File: config.mk
export PLATFORM = ihp-sg13g2
export DESIGN_NAME = uart_apb_ctrl
export DESIGN_NICKNAME = d
export VERILOG_FILES = /design/src/rtl/uart_pkg.sv /design/src/rtl/uart_tx_fifo.sv /design/src/rtl/uart_apb_ctrl.sv
export SDC_FILE = /design/constraint.sdc
export NUM_CORES = 1
export LEC_CHECK = 0
export BUFFER_PORTS_ARGS = -buffer_cell sg13g2_buf_2
export CORE_ASPECT_RATIO = 2
export CORE_MARGIN = 22
export CORE_UTILIZATION = 54
export DETAILED_ROUTE_END_ITERATION = 10
export PLACE_DENSITY = 0.87
export SKIP_CTS_REPAIR_TIMING = 1
export SYNTH_ARGS = -nofsm -noshare
export SYNTH_HDL_FRONTEND = slang
export SYNTH_SLANG_ARGS = --single-unit
File: constraint.sdc
create_clock -name clk -period 3.05 [get_ports clk]
set_input_delay 0.305 -clock clk [delete_from_list [all_inputs] [get_ports clk]]
set_output_delay 0.305 -clock clk [all_outputs]
set_load 0.02 [all_outputs]
File: src/rtl/uart_pkg.sv
// Shared definitions for the UART APB controller: register map, STATUS layout,
// transmit sequencer state encoding and the default slave-select code.
package uart_pkg;

  localparam logic [1:0] UART_SEL_DEFAULT = 2'b10;

  localparam logic [1:0] REG_TXDATA = 2'd0;
  localparam logic [1:0] REG_RXDATA = 2'd1;
  localparam logic [1:0] REG_STATUS = 2'd2;
  localparam logic [1:0] REG_CTRL   = 2'd3;

  localparam int ST_TX_FULL     = 0;
  localparam int ST_TX_EMPTY    = 1;
  localparam int ST_RX_VALID    = 2;
  localparam int ST_RX_OVERRUN  = 3;
  localparam int ST_TX_OVERFLOW = 4;
  localparam int ST_TX_BUSY     = 5;

  typedef enum logic [1:0] {
    IDLE = 2'd0,
    LOAD = 2'd1,
    WAIT = 2'd2
  } tx_state_e;

  function automatic logic [31:0] pack_status(
    input logic tx_full,
    input logic tx_empty,
    input logic rx_valid,
    input logic rx_overrun,
    input logic tx_overflow,
    input logic tx_busy
  );
    logic [31:0] s;
    s = '0;
    s[ST_TX_FULL]     = tx_full;
    s[ST_TX_EMPTY]    = tx_empty;
    s[ST_RX_VALID]    = rx_valid;
    s[ST_RX_OVERRUN]  = rx_overrun;
    s[ST_TX_OVERFLOW] = tx_overflow;
    s[ST_TX_BUSY]     = tx_busy;
    return s;
  endfunction

endpackage

File: src/rtl/uart_tx_fifo.sv
// Byte-wide synchronous FIFO for transmit data. Pointers carry one extra MSB so
// full and empty are distinguished without a separate count.
module uart_tx_fifo #(
  parameter int DEPTH = 4
) (
  input  logic       clk,
  input  logic       rst_n,
  input  logic       push,
  input  logic [7:0] push_data,
  input  logic       pop,
  output logic [7:0] head,
  output logic       full,
  output logic       empty
);

  localparam int AW = $clog2(DEPTH);

  logic [7:0]  mem [DEPTH];
  logic [AW:0] wr_ptr;
  logic [AW:0] rd_ptr;
  logic        do_push;
  logic        do_pop;

  assign empty   = (wr_ptr == rd_ptr);
  assign full    = (wr_ptr[AW] != rd_ptr[AW]) && (wr_ptr[AW-1:0] == rd_ptr[AW-1:0]);
  assign do_pop  = pop && !empty;
  // A pop in the same cycle frees the slot being written, so a full FIFO still accepts.
  assign do_push = push && (!full || do_pop);
  assign head    = mem[rd_ptr[AW-1:0]];

  always_ff @(posedge clk or posedge rst_n) begin
    if (rst_n) begin
      wr_ptr <= '0;
      rd_ptr <= '0;
    end else begin
      if (do_push) wr_ptr <= wr_ptr + (AW+1)'(1);
      if (do_pop)  rd_ptr <= rd_ptr + (AW+1)'(1);
    end
  end

  always_ff @(posedge clk) begin
    if (do_push) mem[wr_ptr[AW-1:0]] <= push_data;
  end

endmodule

File: src/rtl/uart_apb_ctrl.sv
// APB register front end for the UART: TX byte FIFO with a one-frame-at-a-time
// start/done sequencer, and an RX holding register with valid/overrun tracking.
module uart_apb_ctrl
  import uart_pkg::*;
#(
  parameter int         TX_DEPTH = 4,
  parameter logic [1:0] UART_SEL = UART_SEL_DEFAULT
) (
  input  logic        clk,
  input  logic        rst_n,
  input  logic [1:0]  psel,
  input  logic        pen,
  input  logic        pwr,
  input  logic [31:0] pAdd,
  input  logic [31:0] pwData,
  output logic [31:0] prdata,
  output logic        pready,
  output logic        txStart,
  output logic [7:0]  txData,
  input  logic        txDone,
  output logic        rxStart,
  input  logic [7:0]  rxData,
  input  logic        rxDone
);

  tx_state_e   tx_state;
  logic        tx_en;
  logic        rx_en;
  logic [7:0]  rx_hold;
  logic        rx_valid;
  logic        rx_overrun;
  logic        tx_overflow;

  logic        access;
  logic        apb_wr;
  logic        apb_rd;
  logic [1:0]  reg_sel;
  logic        tx_push;
  logic        tx_pop;
  logic        rx_pop;
  logic        status_wr;
  logic [7:0]  fifo_head;
  logic        fifo_full;
  logic        fifo_empty;
  logic [31:0] status_word;
  logic        unused_bits;

  assign unused_bits = ^{pAdd[31:4], pAdd[1:0], pwData[31:8]};

  assign access    = (psel == UART_SEL) && pen;
  assign pready    = access;
  assign apb_wr    = access && pwr;
  assign apb_rd    = access && !pwr;
  assign reg_sel   = pAdd[3:2];
  assign tx_push   = apb_wr && (reg_sel == REG_TXDATA);
  assign status_wr = apb_wr && (reg_sel == REG_STATUS);
  assign rx_pop    = apb_rd && (reg_sel == REG_RXDATA) && rx_valid;
  assign tx_pop    = (tx_state == LOAD);
  assign rxStart   = rx_en;

  uart_tx_fifo #(
    .DEPTH(TX_DEPTH)
  ) u_tx_fifo (
    .clk      (clk),
    .rst_n    (rst_n),
    .push     (tx_push),
    .push_data(pwData[7:0]),
    .pop      (tx_pop),
    .head     (fifo_head),
    .full     (fifo_full),
    .empty    (fifo_empty)
  );

  assign status_word = pack_status(fifo_full, fifo_empty, rx_valid, rx_overrun,
                                   tx_overflow, tx_state != IDLE);

  always_comb begin
    prdata = '0;
    if (apb_rd) begin
      case (reg_sel)
        REG_RXDATA: prdata = {24'h0, rx_hold};
        REG_STATUS: prdata = status_word;
        REG_CTRL:   prdata = {30'h0, rx_en, tx_en};
        default:    prdata = '0;
      endcase
    end
  end

  always_ff @(posedge clk or posedge rst_n) begin
    if (rst_n) begin
      tx_en <= 1'b0;
      rx_en <= 1'b0;
    end else if (apb_wr && (reg_sel == REG_CTRL)) begin
      tx_en <= pwData[0];
      rx_en <= pwData[1];
    end
  end

  // txData is captured on entry to LOAD so it is already stable when txStart rises;
  // the FIFO slot itself is released at the end of LOAD.
  always_ff @(posedge clk or posedge rst_n) begin
    if (rst_n) begin
      tx_state <= IDLE;
      txStart  <= 1'b0;
      txData   <= 8'h00;
    end else begin
      case (tx_state)
        IDLE: begin
          txStart <= 1'b0;
          if (tx_en && !fifo_empty) begin
            tx_state <= LOAD;
            txStart  <= 1'b1;
            txData   <= fifo_head;
          end
        end
        LOAD: begin
          tx_state <= WAIT;
          txStart  <= 1'b0;
        end
        WAIT: begin
          txStart <= 1'b0;
          if (txDone) tx_state <= IDLE;
        end
        default: begin
          tx_state <= IDLE;
          txStart  <= 1'b0;
        end
      endcase
    end
  end

  // A new byte arriving while the previous one is still unread overwrites it and
  // flags overrun, unless the old byte is being read out in the same cycle.
  always_ff @(posedge clk or posedge rst_n) begin
    if (rst_n) begin
      rx_hold    <= 8'h00;
      rx_valid   <= 1'b0;
      rx_overrun <= 1'b0;
    end else begin
      if (rxDone) begin
        rx_hold  <= rxData;
        rx_valid <= 1'b1;
      end else if (rx_pop) begin
        rx_valid <= 1'b0;
      end
      if (rxDone && rx_valid && !rx_pop)
        rx_overrun <= 1'b1;
      else if (status_wr && pwData[ST_RX_OVERRUN])
        rx_overrun <= 1'b0;
    end
  end

  always_ff @(posedge clk or posedge rst_n) begin
    if (rst_n) begin
      tx_overflow <= 1'b0;
    end else if (tx_push && fifo_full && !tx_pop) begin
      tx_overflow <= 1'b1;
    end else if (status_wr && pwData[ST_TX_OVERFLOW]) begin
      tx_overflow <= 1'b0;
    end
  end

endmodule

# After elaboration in Yosys (flattened, before gate mapping)
# Memory sizes are Yosys's and may differ from the RTL's. A register that Yosys moved wholly into a read port is not among the register bits.
# Index checks and enable logic that the tools add are counted.
# totals
reg_bits	22
ram_bits	32
in_bits	80
out_inout_bits	43
word_cells	71
n_memories	1
# mem_list
name	depth	width	read_ports	rd_clocked_by_memory_dff	wr	line	text
u_tx_fifo.mem	4	8	1	1	1	uart_tx_fifo.sv:18	logic [7:0] mem [DEPTH];
# op_classes
add_sub_neg	2
eq_ne	11
mux	15
n_reduce_logical	32
# op_table
cell	count
$pmux W8 S3	1
$logic_and A1 B1 Y1	18
$mux W1	10
$eq A2 B2 Y1 const B	4
$mux W8	1
$reduce_bool A2 Y1	4
$add A3 B1 Y3 const B	2
$pmux W2 S3	1
$logic_not A1 Y1	5
$eq A2 B1 Y1 const B	2
$logic_not A2 Y1	2
$mux W2	2
$ne A2 B2 Y1 const B	2
$reduce_and A2 Y1	2
$eq A3 B3 Y1	1
$eq A2 B2 Y1	1
$logic_or A1 B1 Y1	1
$ne A1 B1 Y1	1

# Logic depth before layout (Yosys ltp)
# Gate-level depths: netlist of run 1.
# logic_depth
depth_word	8
ltp_mapped	6
depth_no_buf	4

# Hierarchy
# Synthesis of run 1 repeated with hierarchy kept, for this count alone.
# hier_totals
hier_cells	230
hier_area_um2	5281.5
# modules_own_cells
mod	n_inst	cells_each	area_per_inst_um2	seq_area_each_um2
uart_tx_fifo	1	111	3124.4	1861.6
uart_apb_ctrl	1	119	2157.1	1175.7

# Worst setup path before layout of run 1
# Ideal clock, no wire load.
# synth_path
kind	input port to output port
startpoint	input port pAdd[3]
endpoint	output port prdata[0]
t_arrival_ns	0.934
required_ns	2.745
slack_ns	1.811
path_stages	4
n_path_buf	1
path_cell_list	buf_4 nor2b_1 nand4_1 a21oi_1
# synth_between
elab_chain_len	3
elab_cells_between_ends	5
classes_between	eq/ne: 3; mux: 2
# synth_rtl
item	line	text
from (decl)	uart_apb_ctrl.sv:14	input logic [31:0] pAdd,
$eq A2 B2 Y1 or $eq A2 B1 Y1 (tied branches)	uart_apb_ctrl.sv:80	case (reg_sel)
$pmux W8 S3 (*)	uart_apb_ctrl.sv:80	
$mux W8 (*)	uart_apb_ctrl.sv:79	if (apb_rd) begin
to (decl)	uart_apb_ctrl.sv:16	output logic [31:0] prdata,
# Every way passes the cells marked *; elsewhere a longest branch is shown, timed or not.

# Worst setup path after layout of run 1
# layout_path
startpoint	register u_tx_fifo.rd_ptr[1]
endpoint	memory u_tx_fifo.mem[3][1]
# layout_between
elab_chain_len	7
elab_cells_between_ends	10
classes_between	eq/ne: 2; mux: 2; reduce/logical: 6
# layout_rtl
item	line	text
from (decl)	uart_tx_fifo.sv:20	logic [AW:0] rd_ptr;
from (signal assigned)	uart_tx_fifo.sv:37	if (do_pop) rd_ptr <= rd_ptr + (AW+1)'(1);
$eq A3 B3 Y1 or $eq A2 B2 Y1 (tied branches)	uart_tx_fifo.sv:24, uart_tx_fifo.sv:25	
$logic_not A1 Y1 or $logic_and A1 B1 Y1 (tied branches)	uart_tx_fifo.sv:26, uart_tx_fifo.sv:25	
$logic_and A1 B1 Y1 or $logic_not A1 Y1 (tied branches)	uart_tx_fifo.sv:26, uart_tx_fifo.sv:28	
$logic_or A1 B1 Y1 (*)	uart_tx_fifo.sv:28	assign do_push = push && (!full || do_pop);
$logic_and A1 B1 Y1 (*)	uart_tx_fifo.sv:28	
$mux W1 (*)	uart_tx_fifo.sv:42	if (do_push) mem[wr_ptr[AW-1:0]] <= push_data;
$mux W1 (not written as such) (*)	uart_tx_fifo.sv:42	
to (decl)	uart_tx_fifo.sv:18	
# Marked as above.

==> flow_metrics.tcl, run 1 <==
set metrics [dict create \
    vdd_drop_max_mv 4.35 \
    fmax_ghz 0.603 \
    gr-total-overflow 0 \
    finalHoldViolations 0 \
    syn_area_per_cell_sq_um 22.9 \
    synthCells 233 \
    fp.dieW_um 114 \
    path_class "reg -> reg" \
    num_rows 37 \
    critPathLaunchType "flip-flop" \
    fin_cells 324 \
    clk_pin_slew_ns 0.03 \
    ys_warn_count 1 \
    io_pins 123 \
    power_density_mw_per_mm2 436 \
    clock-sinks 62 \
    hold_slack_ns 0.160 \
    layout_commonest_cell "dfrbpq_1" \
    ys_seq_area_frac 0.568 \
    rsz0062_at_grt "false" \
    antenna_found_initial 0 \
    route.detailed.drc 0 \
    finalNetCount 404 \
    violations "fanout limit" \
    path_max_fanout 7 \
    root_buffer "buf_8" \
    ff_latch_area_sq_mm 0.00304 \
    drtPass1Iterations 4 \
    finalCritPeriodShare 0.544 \
    die_h_um 185 \
    status "complete, but fails checks" \
    vias_per_cell 5.97 \
    core_area_sq_mm 0.00980 \
    worst_pin_slew_ns 0.738 \
    p_total_w 0.00290 \
    grt_pass1_wl_um 15000 \
    clk-insertion-delay-late_ns 0.29 \
    synth-seq-cells 62 \
    grt_max_degree 17 \
    diodes 0 \
    required_ns 3.22 \
    port_buffers 44 \
    synth-main-ff-cell "dfrbpq_1" \
    drive_above_1_share 0.204 \
    taps 0 \
    dieArea_sq_mm 0.0211 \
    avgRoutedWirePerCell_um 30.6 \
    drt-total-wl_um 9910 \
    htree_levels 4 \
    grt_pass1_vias 2044 \
    clock_skew_ns 0.00516 \
    initial_core_util 0.545 \
    p_leak_nw 254 \
    dr_total_vias 1935 \
    hold_path.class "in -> reg" \
    final_util 0.678 \
    setup_viol 0 \
    wl_metal4_um 325 \
    yosysUniqueCellTypes 30 \
    top_layer_used "Metal4" \
    slew_headroom 0.706 \
    wl_metal3_um 3920 \
    drt_iter0_drc 139 \
    clockBufferDepth 2 \
    syn_area_sq_mm 0.00534 \
    wl_metal2_um 5670 \
    drv_fanout 1 \
    cts_buffers 17 \
    gp_congestion 0.495 \
    dp.cells 305 \
    min_period_ns 1.66 \
    cp_data_arrival_time_ns 1.83 \
    multiInputGateArea_sq_mm 0.00193 \
    hpwl_um 7500 \
    fillers 409 \
    final_cell_mix "62 x dfrbpq_1, 52 x mux2_1, 44 x buf_2, 32 x tiehi, 24 x tielo" \
    ant_nets 0 \
    cts_tree "built" \
    grtUsageTotal 0.0696 \
    maxCapViolations 0 \
    drv_slew 0 \
    worstSetupEndpointType "flip-flop" \
    syn2layout_area_growth_pct 24.4 \
    fin_tns_setup_ns 0 \
]
## per-layer routing
metal,vias to the layer above,track usage
Metal5,-,0
Metal4,0,0.00320
Metal3,50,0.0904
Metal2,902,0.198
Metal1,983,-
## report_power, final
| group | switching (W) | internal (W) | total, W |
|---|---|---|---|
| clock network | 0.000286 | 0.000784 | 0.00107 |
| logic | 0.000199 | 0.000258 | 0.000457 |
| registers | 0.0000793 | 0.00129 | 0.00137 |
## area by class of cell
cell class	instances	share of cell area
sequential	62	0.457
inverter	9	0.00737
clock inverter	2	0.00164
multi-input combinational	124	0.289
clock buffer	17	0.113
timing repair buffer	54	0.0709
tie	56	0.0611
## registers in the layout, indices dropped and copies added, names as in the netlist
| name | count |
|---|---|
| rxStart | 1 |
| tx_en | 1 |
| tx_overflow | 1 |
| rx_overrun | 1 |
| txStart | 1 |
| u_tx_fifo.rd_ptr | 3 |
| txData | 8 |
| u_tx_fifo.mem | 32 |
| rx_valid | 1 |
| tx_state | 2 |
| u_tx_fifo.wr_ptr | 3 |
| rx_hold | 8 |
## kinds of logic (layout without fill, tap and decap cells)
group                     count (synthesis)  after routing  share of synthesized area
DFF                                      62             62                      0.568
buffers and inverters                    45             82                     0.0686
xor gates and xnor gates                 10             10                     0.0272
and+or+nand+nor                          41             41                     0.0757
AOI/OAI and AO/OA                        13             13                     0.0237
other                                     2             56                    0.00272
muxes                                    60             60                      0.234
## worst paths after layout
check,start,to,slack (ns),depth (start not counted)
setup / recovery,u_tx_fifo.rd_ptr[1]$_DFFE_PP0P_,u_tx_fifo.mem[3][1]$_DFFE_PP_,1.39,5
hold / removal,txDone,tx_state[1]$_DFFE_PP0P_,0.16,2
setup reg to reg,u_tx_fifo.rd_ptr[1]$_DFFE_PP0P_,u_tx_fifo.mem[3][1]$_DFFE_PP_,1.39,5
hold reg to reg,tx_overflow$_DFFE_PP0P_,tx_overflow$_DFFE_PP0P_,0.31,2
max in group asynchronous,rst_n,rx_hold[1]$_DFFE_PP0P_,2.03,5
min in group asynchronous,rst_n,txData[2]$_DFFE_PP0P_,0.32,2
## through the flow
step / instance area, sq um / setup WS (ns)
2_1_floorplan: 5740 / 1.81
3_3_place_gp: 5890 / 1.30
3_5_place_dp: 5890 / 1.28
4_1_cts: 6650 / 1.38
5_1_grt: 6650 / 1.25
6_report: 6650 / 1.39
## synth_stat cells (5+ instances only)
cell	count	share of area
dfrbpq_1	62	0.57
mux4_1	8	0.057
mux2_1	52	0.18
o21ai_1	6	0.010
nor2_1	7	0.0095
buf_4	7	0.019
nand4_1	5	0.010
a22oi_1	5	0.010
nand2_1	5	0.0068
inv_1	9	0.0092
xnor2_1	7	0.019
buf_1	26	0.035
## worst max-delay path, stage by stage (launching register included)
cell,delay (ns)
dfrbpq_1,0.29
xnor2_1,0.17
nand4_1,0.34
nand4_1,0.30
buf_1,0.23
mux2_1,0.20
Power figures use the tool's default switching activity.
==> inputs of run 2 (changes only) <==
- ABC_AREA: unset -> 1
- CORE_UTILIZATION: 54 -> 51
- PLACE_DENSITY: 0.87 -> 0.82
- clock period: 3.05 -> 1.75 ns (I/O delays scaled with it)
==> run 2 against run 1 <==
  * Die area is 9.8% higher
  * The run still ends with fanout limit unresolved
  * Global-route usage hardly changed
  * Maximum frequency is 16% higher
  * Register-to-register slack worse by 1.1 ns
  * Highest routed layer unchanged
  * Final cell count is 44% higher
  * Critical path type unchanged
==> flow_metrics.tcl, run 2 <==
set metrics [dict create \
    yosys.area.top_type "dfrbpq_1" \
    dp.cells 447 \
    p_clk_frac 0.349 \
    slew_headroom 0.801 \
    worst_pin_slew_ns 0.499 \
    route.detailed.drc 0 \
    finalCritPeriodShare 0.819 \
    grt_max_degree 17 \
    synthCells 364 \
    htree_levels 4 \
    power_density_mw_per_mm2 750 \
    finalNetCount 546 \
    drtPass1Iterations 4 \
    core_area_sq_mm 0.0110 \
    hold_path.class "in -> reg" \
    grt_pass1_vias 2634 \
    violations "fanout limit" \
    drv_slew 0 \
    cp_data_arrival_time_ns 1.60 \
    port_buffers 44 \
    synth-seq-cells 62 \
    critPathLaunchType "flip-flop" \
    gp_congestion 0.539 \
    synth_top_cell_area_share 0.526 \
    grtUsageTotal 0.0700 \
    ant_nets 0 \
    synth-main-ff-cell "dfrbpq_1" \
    setup_viol 0 \
    worstSetupEndpointType "flip-flop" \
    taps 0 \
    power_switching_w 0.00129 \
    layout_commonest_cell "nand2_1" \
    ys_seq_area_frac 0.526 \
    initial_core_util 0.523 \
    pre_cts_slack_ns 0.272 \
    synth.most_common_cell "nand2_1" \
    num_rows 39 \
    fin_cells 466 \
    antenna_found_initial 0 \
    fin_tns_setup_ns 0 \
    clock-sinks 62 \
    p_leak_nw 295 \
    vias_per_cell 5.75 \
    min_period_ns 1.43 \
    dr_total_vias 2679 \
    largest_reg_flops 32 \
    syn_area_sq_mm 0.00577 \
    maxCapViolations 0 \
    seqPwrFrac 0.461 \
    fmax_ghz 0.698 \
    dieArea_sq_mm 0.0232 \
    synth_commonest_cells "66 x nand2_1, 62 x dfrbpq_1, 33 x nor2_1" \
    syn_area_per_cell_sq_um 15.9 \
    drv_fanout 1 \
    final_cell_mix "66 x nand2_1, 62 x dfrbpq_1, 44 x buf_2, 33 x nor2_1" \
    yosysUniqueCellTypes 29 \
    syn2layout_area_growth_pct 23.4 \
    diodes 0 \
    clk_pin_slew_ns 0.03 \
    path_class "reg -> reg" \
    rsz0062_at_grt "false" \
    fin_ws_ns 0.318 \
    io_pins 123 \
    status "complete, but fails checks" \
    grt_pass1_wl_um 17700 \
    clk-insertion-delay-late_ns 0.29 \
    drive_above_1_share 0.195 \
    die_h_um 194 \
    p_comb_frac 0.190 \
    internal-power_w 0.00405 \
    yosys-top-cells-area "dfrbpq_1 53%, nand2_1 8.3%, nand4_1 6.0%" \
    switching_share 0.242 \
    clock_skew_ns 0.00644 \
    drt-total-wl_um 11300 \
    avgRoutedWirePerCell_um 24.1 \
    cts_tree "built" \
    ys_warn_count 1 \
    vdd_drop_max_mv 4.15 \
    clockBufferDepth 2 \
    fp.dieW_um 119 \
    required_ns 1.92 \
    drt_iter0_drc 187 \
    finalHoldViolations 0 \
    root_buffer "buf_8" \
    path_max_fanout 7 \
    hpwl_um 9130 \
    gr-total-overflow 0 \
    cts_buffers 17 \
]
[run 2: logic make-up after synthesis]
family	share of synthesized area
and+or+nand+nor	0.276
buffers and inverters	0.0981
DFF	0.526
AOI/OAI and AO/OA	0.0701
xor gates and xnor gates	0.0176
muxes	0.00943
other	0.00251
[run 2: path summary, 6_finish.rpt]
check,startpoint,endpoint,cells after the start,slack [ns]
worst max register to register,u_tx_fifo.rd_ptr[0]$_DFFE_PP0P_,u_tx_fifo.mem[0][3]$_DFFE_PP_,8,0.32
worst min register to register,u_tx_fifo.mem[2][1]$_DFFE_PP_,u_tx_fifo.mem[2][1]$_DFFE_PP_,2,0.29
min in group asynchronous,rst_n,rx_hold[2]$_DFFE_PP0P_,2,0.20
worst min-delay path,rxData[5],rx_hold[5]$_DFFE_PP0P_,3,0.06
worst max-delay path,u_tx_fifo.rd_ptr[0]$_DFFE_PP0P_,u_tx_fifo.mem[0][3]$_DFFE_PP_,8,0.32
max in group asynchronous,rst_n,tx_state[1]$_DFFE_PP0P_,4,1.12
[run 2: worst max-delay path, stage by stage, from the launching register on]
cell and delay, ns:
dfrbpq_1 0.26, xor2_1 0.18, nor2_1 0.09, nand3_1 0.09, buf_1 0.20, buf_4 0.17
buf_1 0.13, nand4_1 0.14, nand2_2 0.06
[run 2: per-layer routing]
layer,wire length [um],share of wire,up-vias,GRT usage
Metal1,-,-,1394,-
Metal2,6190,0.55,1189,0.193
Metal3,4350,0.39,96,0.0936
Metal4,710,0.063,0,0.00519
Metal5,0,0,-,0
[run 2: power by group through the flow]
stage                     Clock [W]  Sequential, W  Combinational, W
after CTS                   0.00188        0.00246           0.00102
after global routing        0.00194        0.00248           0.00112
after detailed placement          0        0.00247          0.000997
after global placement            0        0.00246          0.000969
final                       0.00186        0.00246           0.00101
after floorplan                   0        0.00250          0.000638
[run 2: area by class of cell]
cell class                      count  area [sq um]
Clock inverter                      2          10.9
Tie cell                           56           406
Timing Repair Buffer               72           617
Inverter                           26           147
Multi-Input combinational cell    231          2150
Sequential cell                    62          3040
Clock buffer                       17           749
Fill cell                         543          3920
[run 2: per-stage QoR]
stage	instance area, sq um	utilization	hold WS (ns)	power (W)
2_1_floorplan	6160	-	0.265	0.00313
4_1_cts	7120	0.645	0.0406	0.00535
6_report	7120	0.645	0.0555	0.00534
3_3_place_gp	6360	0.576	0.275	0.00343
5_1_grt	7120	0.645	0.0414	0.00555
3_5_place_dp	6360	0.576	0.279	0.00347
==> inputs of run 3 (changes only) <==
- ABC_AREA: 1 -> 0
- CORE_UTILIZATION: 51 -> 45
- PLACE_DENSITY: 0.82 -> 0.77
- clock period: 1.75 -> 1.2 ns (I/O delays scaled with it)
==> run 3 against run 2 <==
  * Sequential share of layout area rose by 0.74 points
  * Critical endpoint is now prdata[1]
  * The run ends with fanout limit, setup timing unresolved
  * Final cell count shrank 23%
  * Die area up 3.4%
  * Sequential power increased by 39%
  * Non-clock buffer count rose by 17
  * Register-to-register slack worse by 0.36 ns
  * Worst setup slack worse by 0.43 ns
  * Largest power group unchanged
  * Clock skew down 0.0013 ns
  * Combinational power grew 49%
  * Design area is 1.7% lower
==> flow_metrics.tcl, run 3 (synthesized netlist as in run 1, its figures left out) <==
set metrics [dict create \
    status "complete, but fails checks" \
    violations "fanout limit, setup timing" \
    cts_buffers 17 \
    hpwl_um 8010 \
    avgRoutedWirePerCell_um 28.5 \
    dr_total_vias 2039 \
    vias_per_cell 5.68 \
    fmax_ghz 0.762 \
    num_rows 40 \
    grt_pass1_vias 2122 \
    finalHoldViolations 0 \
    drt_iter0_drc 78 \
    cp_top_family "buffers and inverters" \
    grt_max_degree 17 \
    crit_path_cell_trace "buf_2 -> xnor2_1 -> and3_2 -> buf_8 -> a22oi_1 -> nor2_1 -> buf_2" \
    power_density_mw_per_mm2 1090 \
    min_period_ns 1.31 \
    grtUsageTotal 0.0607 \
    cp_common_cell "buf_2" \
    drtPass1Iterations 4 \
    path_class "reg -> out" \
    fp.dieW_um 121 \
    hold_path.class "in -> reg" \
    grt_pass1_wl_um 15200 \
    final_cell_mix "61 x dfrbpq_1, 52 x mux2_1, 49 x buf_2, 33 x buf_1, 32 x tiehi" \
    required_ns 1.08 \
    pre_cts_slack_ns -0.0102 \
    clk_pin_slew_ns 0.03 \
    worst_pin_slew_ns 0.289 \
    syn2layout_area_growth_pct 31.1 \
    clock-sinks 62 \
    cpPeakStageDelay_ns 0.19 \
    io_pins 123 \
    port_buffers 44 \
    rsz0062_at_grt "true" \
    crit_slowest_cell "and3_2" \
    critPathBufInv 3 \
    drv_slew 0 \
    final_util 0.603 \
    core_area_sq_mm 0.0116 \
    p_total_w 0.00763 \
    setup_viol 19 \
    fin_tns_setup_ns -0.511 \
    die_h_um 198 \
    critPathLaunchType "flip-flop" \
    ant_nets 0 \
    slew_headroom 0.885 \
    root_buffer "buf_8" \
    cp_data_arrival_time_ns 1.19 \
    layout_commonest_cell "dfrbpq_1" \
    finalNetCount 439 \
    drive_above_1_share 0.220 \
    gr-total-overflow 0 \
    antenna_found_initial 0 \
    initial_core_util 0.460 \
    taps 0 \
    finalCritPeriodShare 1.09 \
    clock_skew_ns 0.00513 \
    clk-insertion-delay-late_ns 0.29 \
    p_leak_nw 344 \
    rrSetupSlack_ns -0.04 \
    drt-total-wl_um 10200 \
    dieArea_sq_mm 0.0240 \
    drv_fanout 1 \
    fin_ws_ns -0.113 \
    maxCapViolations 0 \
    path_max_fanout 3 \
    largest_reg_flops 32 \
    worstSetupEndpointType "primary output" \
    gp_congestion 0.566 \
    vdd_drop_max_mv 3.67 \
    clockBufferDepth 2 \
    cts_tree "built" \
    fin_area_sq_mm 0.00700 \
    htree_levels 4 \
    route.detailed.drc 0 \
    diodes 0 \
    placed_cell_area_sq_mm 0.00610 \
]
==> run 3: final timing paths <==
check / start / endpoint / cells past startpoint
setup / recovery: u_tx_fifo.rd_ptr[2]$_DFFE_PP0P_ / prdata[1] / 7
hold / removal: rxData[1] / rx_hold[1]$_DFFE_PP0P_ / 2
setup reg to reg: u_tx_fifo.wr_ptr[0]$_DFFE_PP0P_ / u_tx_fifo.mem[2][2]$_DFFE_PP_ / 8
hold reg to reg: rx_overrun$_DFFE_PP0P_ / rx_overrun$_DFFE_PP0P_ / 2
max in group asynchronous: rst_n / rx_hold[7]$_DFFE_PP0P_ / 3
min in group asynchronous: rst_n / u_tx_fifo.rd_ptr[1]$_DFFE_PP0P_ / 2
==> run 3: worst reg2reg max path, stage delays in order, from the launching register on <==
cell and delay, ns:
dfrbpq_1 0.19, xnor2_1 0.13, buf_1 0.11, nand4_1 0.14, buf_2 0.14, buf_1 0.07
nand3_1 0.06, buf_8 0.10, mux2_1 0.16
==> run 3: per-layer routing <==
metal / global-route usage / wire length (um) / vias up
Metal1: - / - / 1057
Metal3: 0.0826 / 4100 / 70
Metal5: 0 / 14 / -
Metal2: 0.169 / 5640 / 909
Metal4: 0.00179 / 460 / 3
==> run 3: through the flow <==
stage	cells	hold slack [ns]
2_1_floorplan	287	0.201
3_3_place_gp	327	0.272
3_5_place_dp	327	0.274
4_1_cts	346	-0.0388
5_1_grt	359	0.00909
6_report	359	0.0254
==> run 3: area by class of cell <==
type                            instances  area, sq um
Multi-Input combinational cell        124         1930
Sequential cell                        62         3040
Fill cell                             565         4610
Timing Repair Buffer                   89          824
Tie cell                               56          406
Clock buffer                           17          749
Inverter                                9         49.0
Clock inverter                          2         10.9
==> run 3: power by group <==
part	internal (W)	switching (W)
clock	0.00199	0.000713
combinational	0.000847	0.000651
sequential	0.00329	0.000127
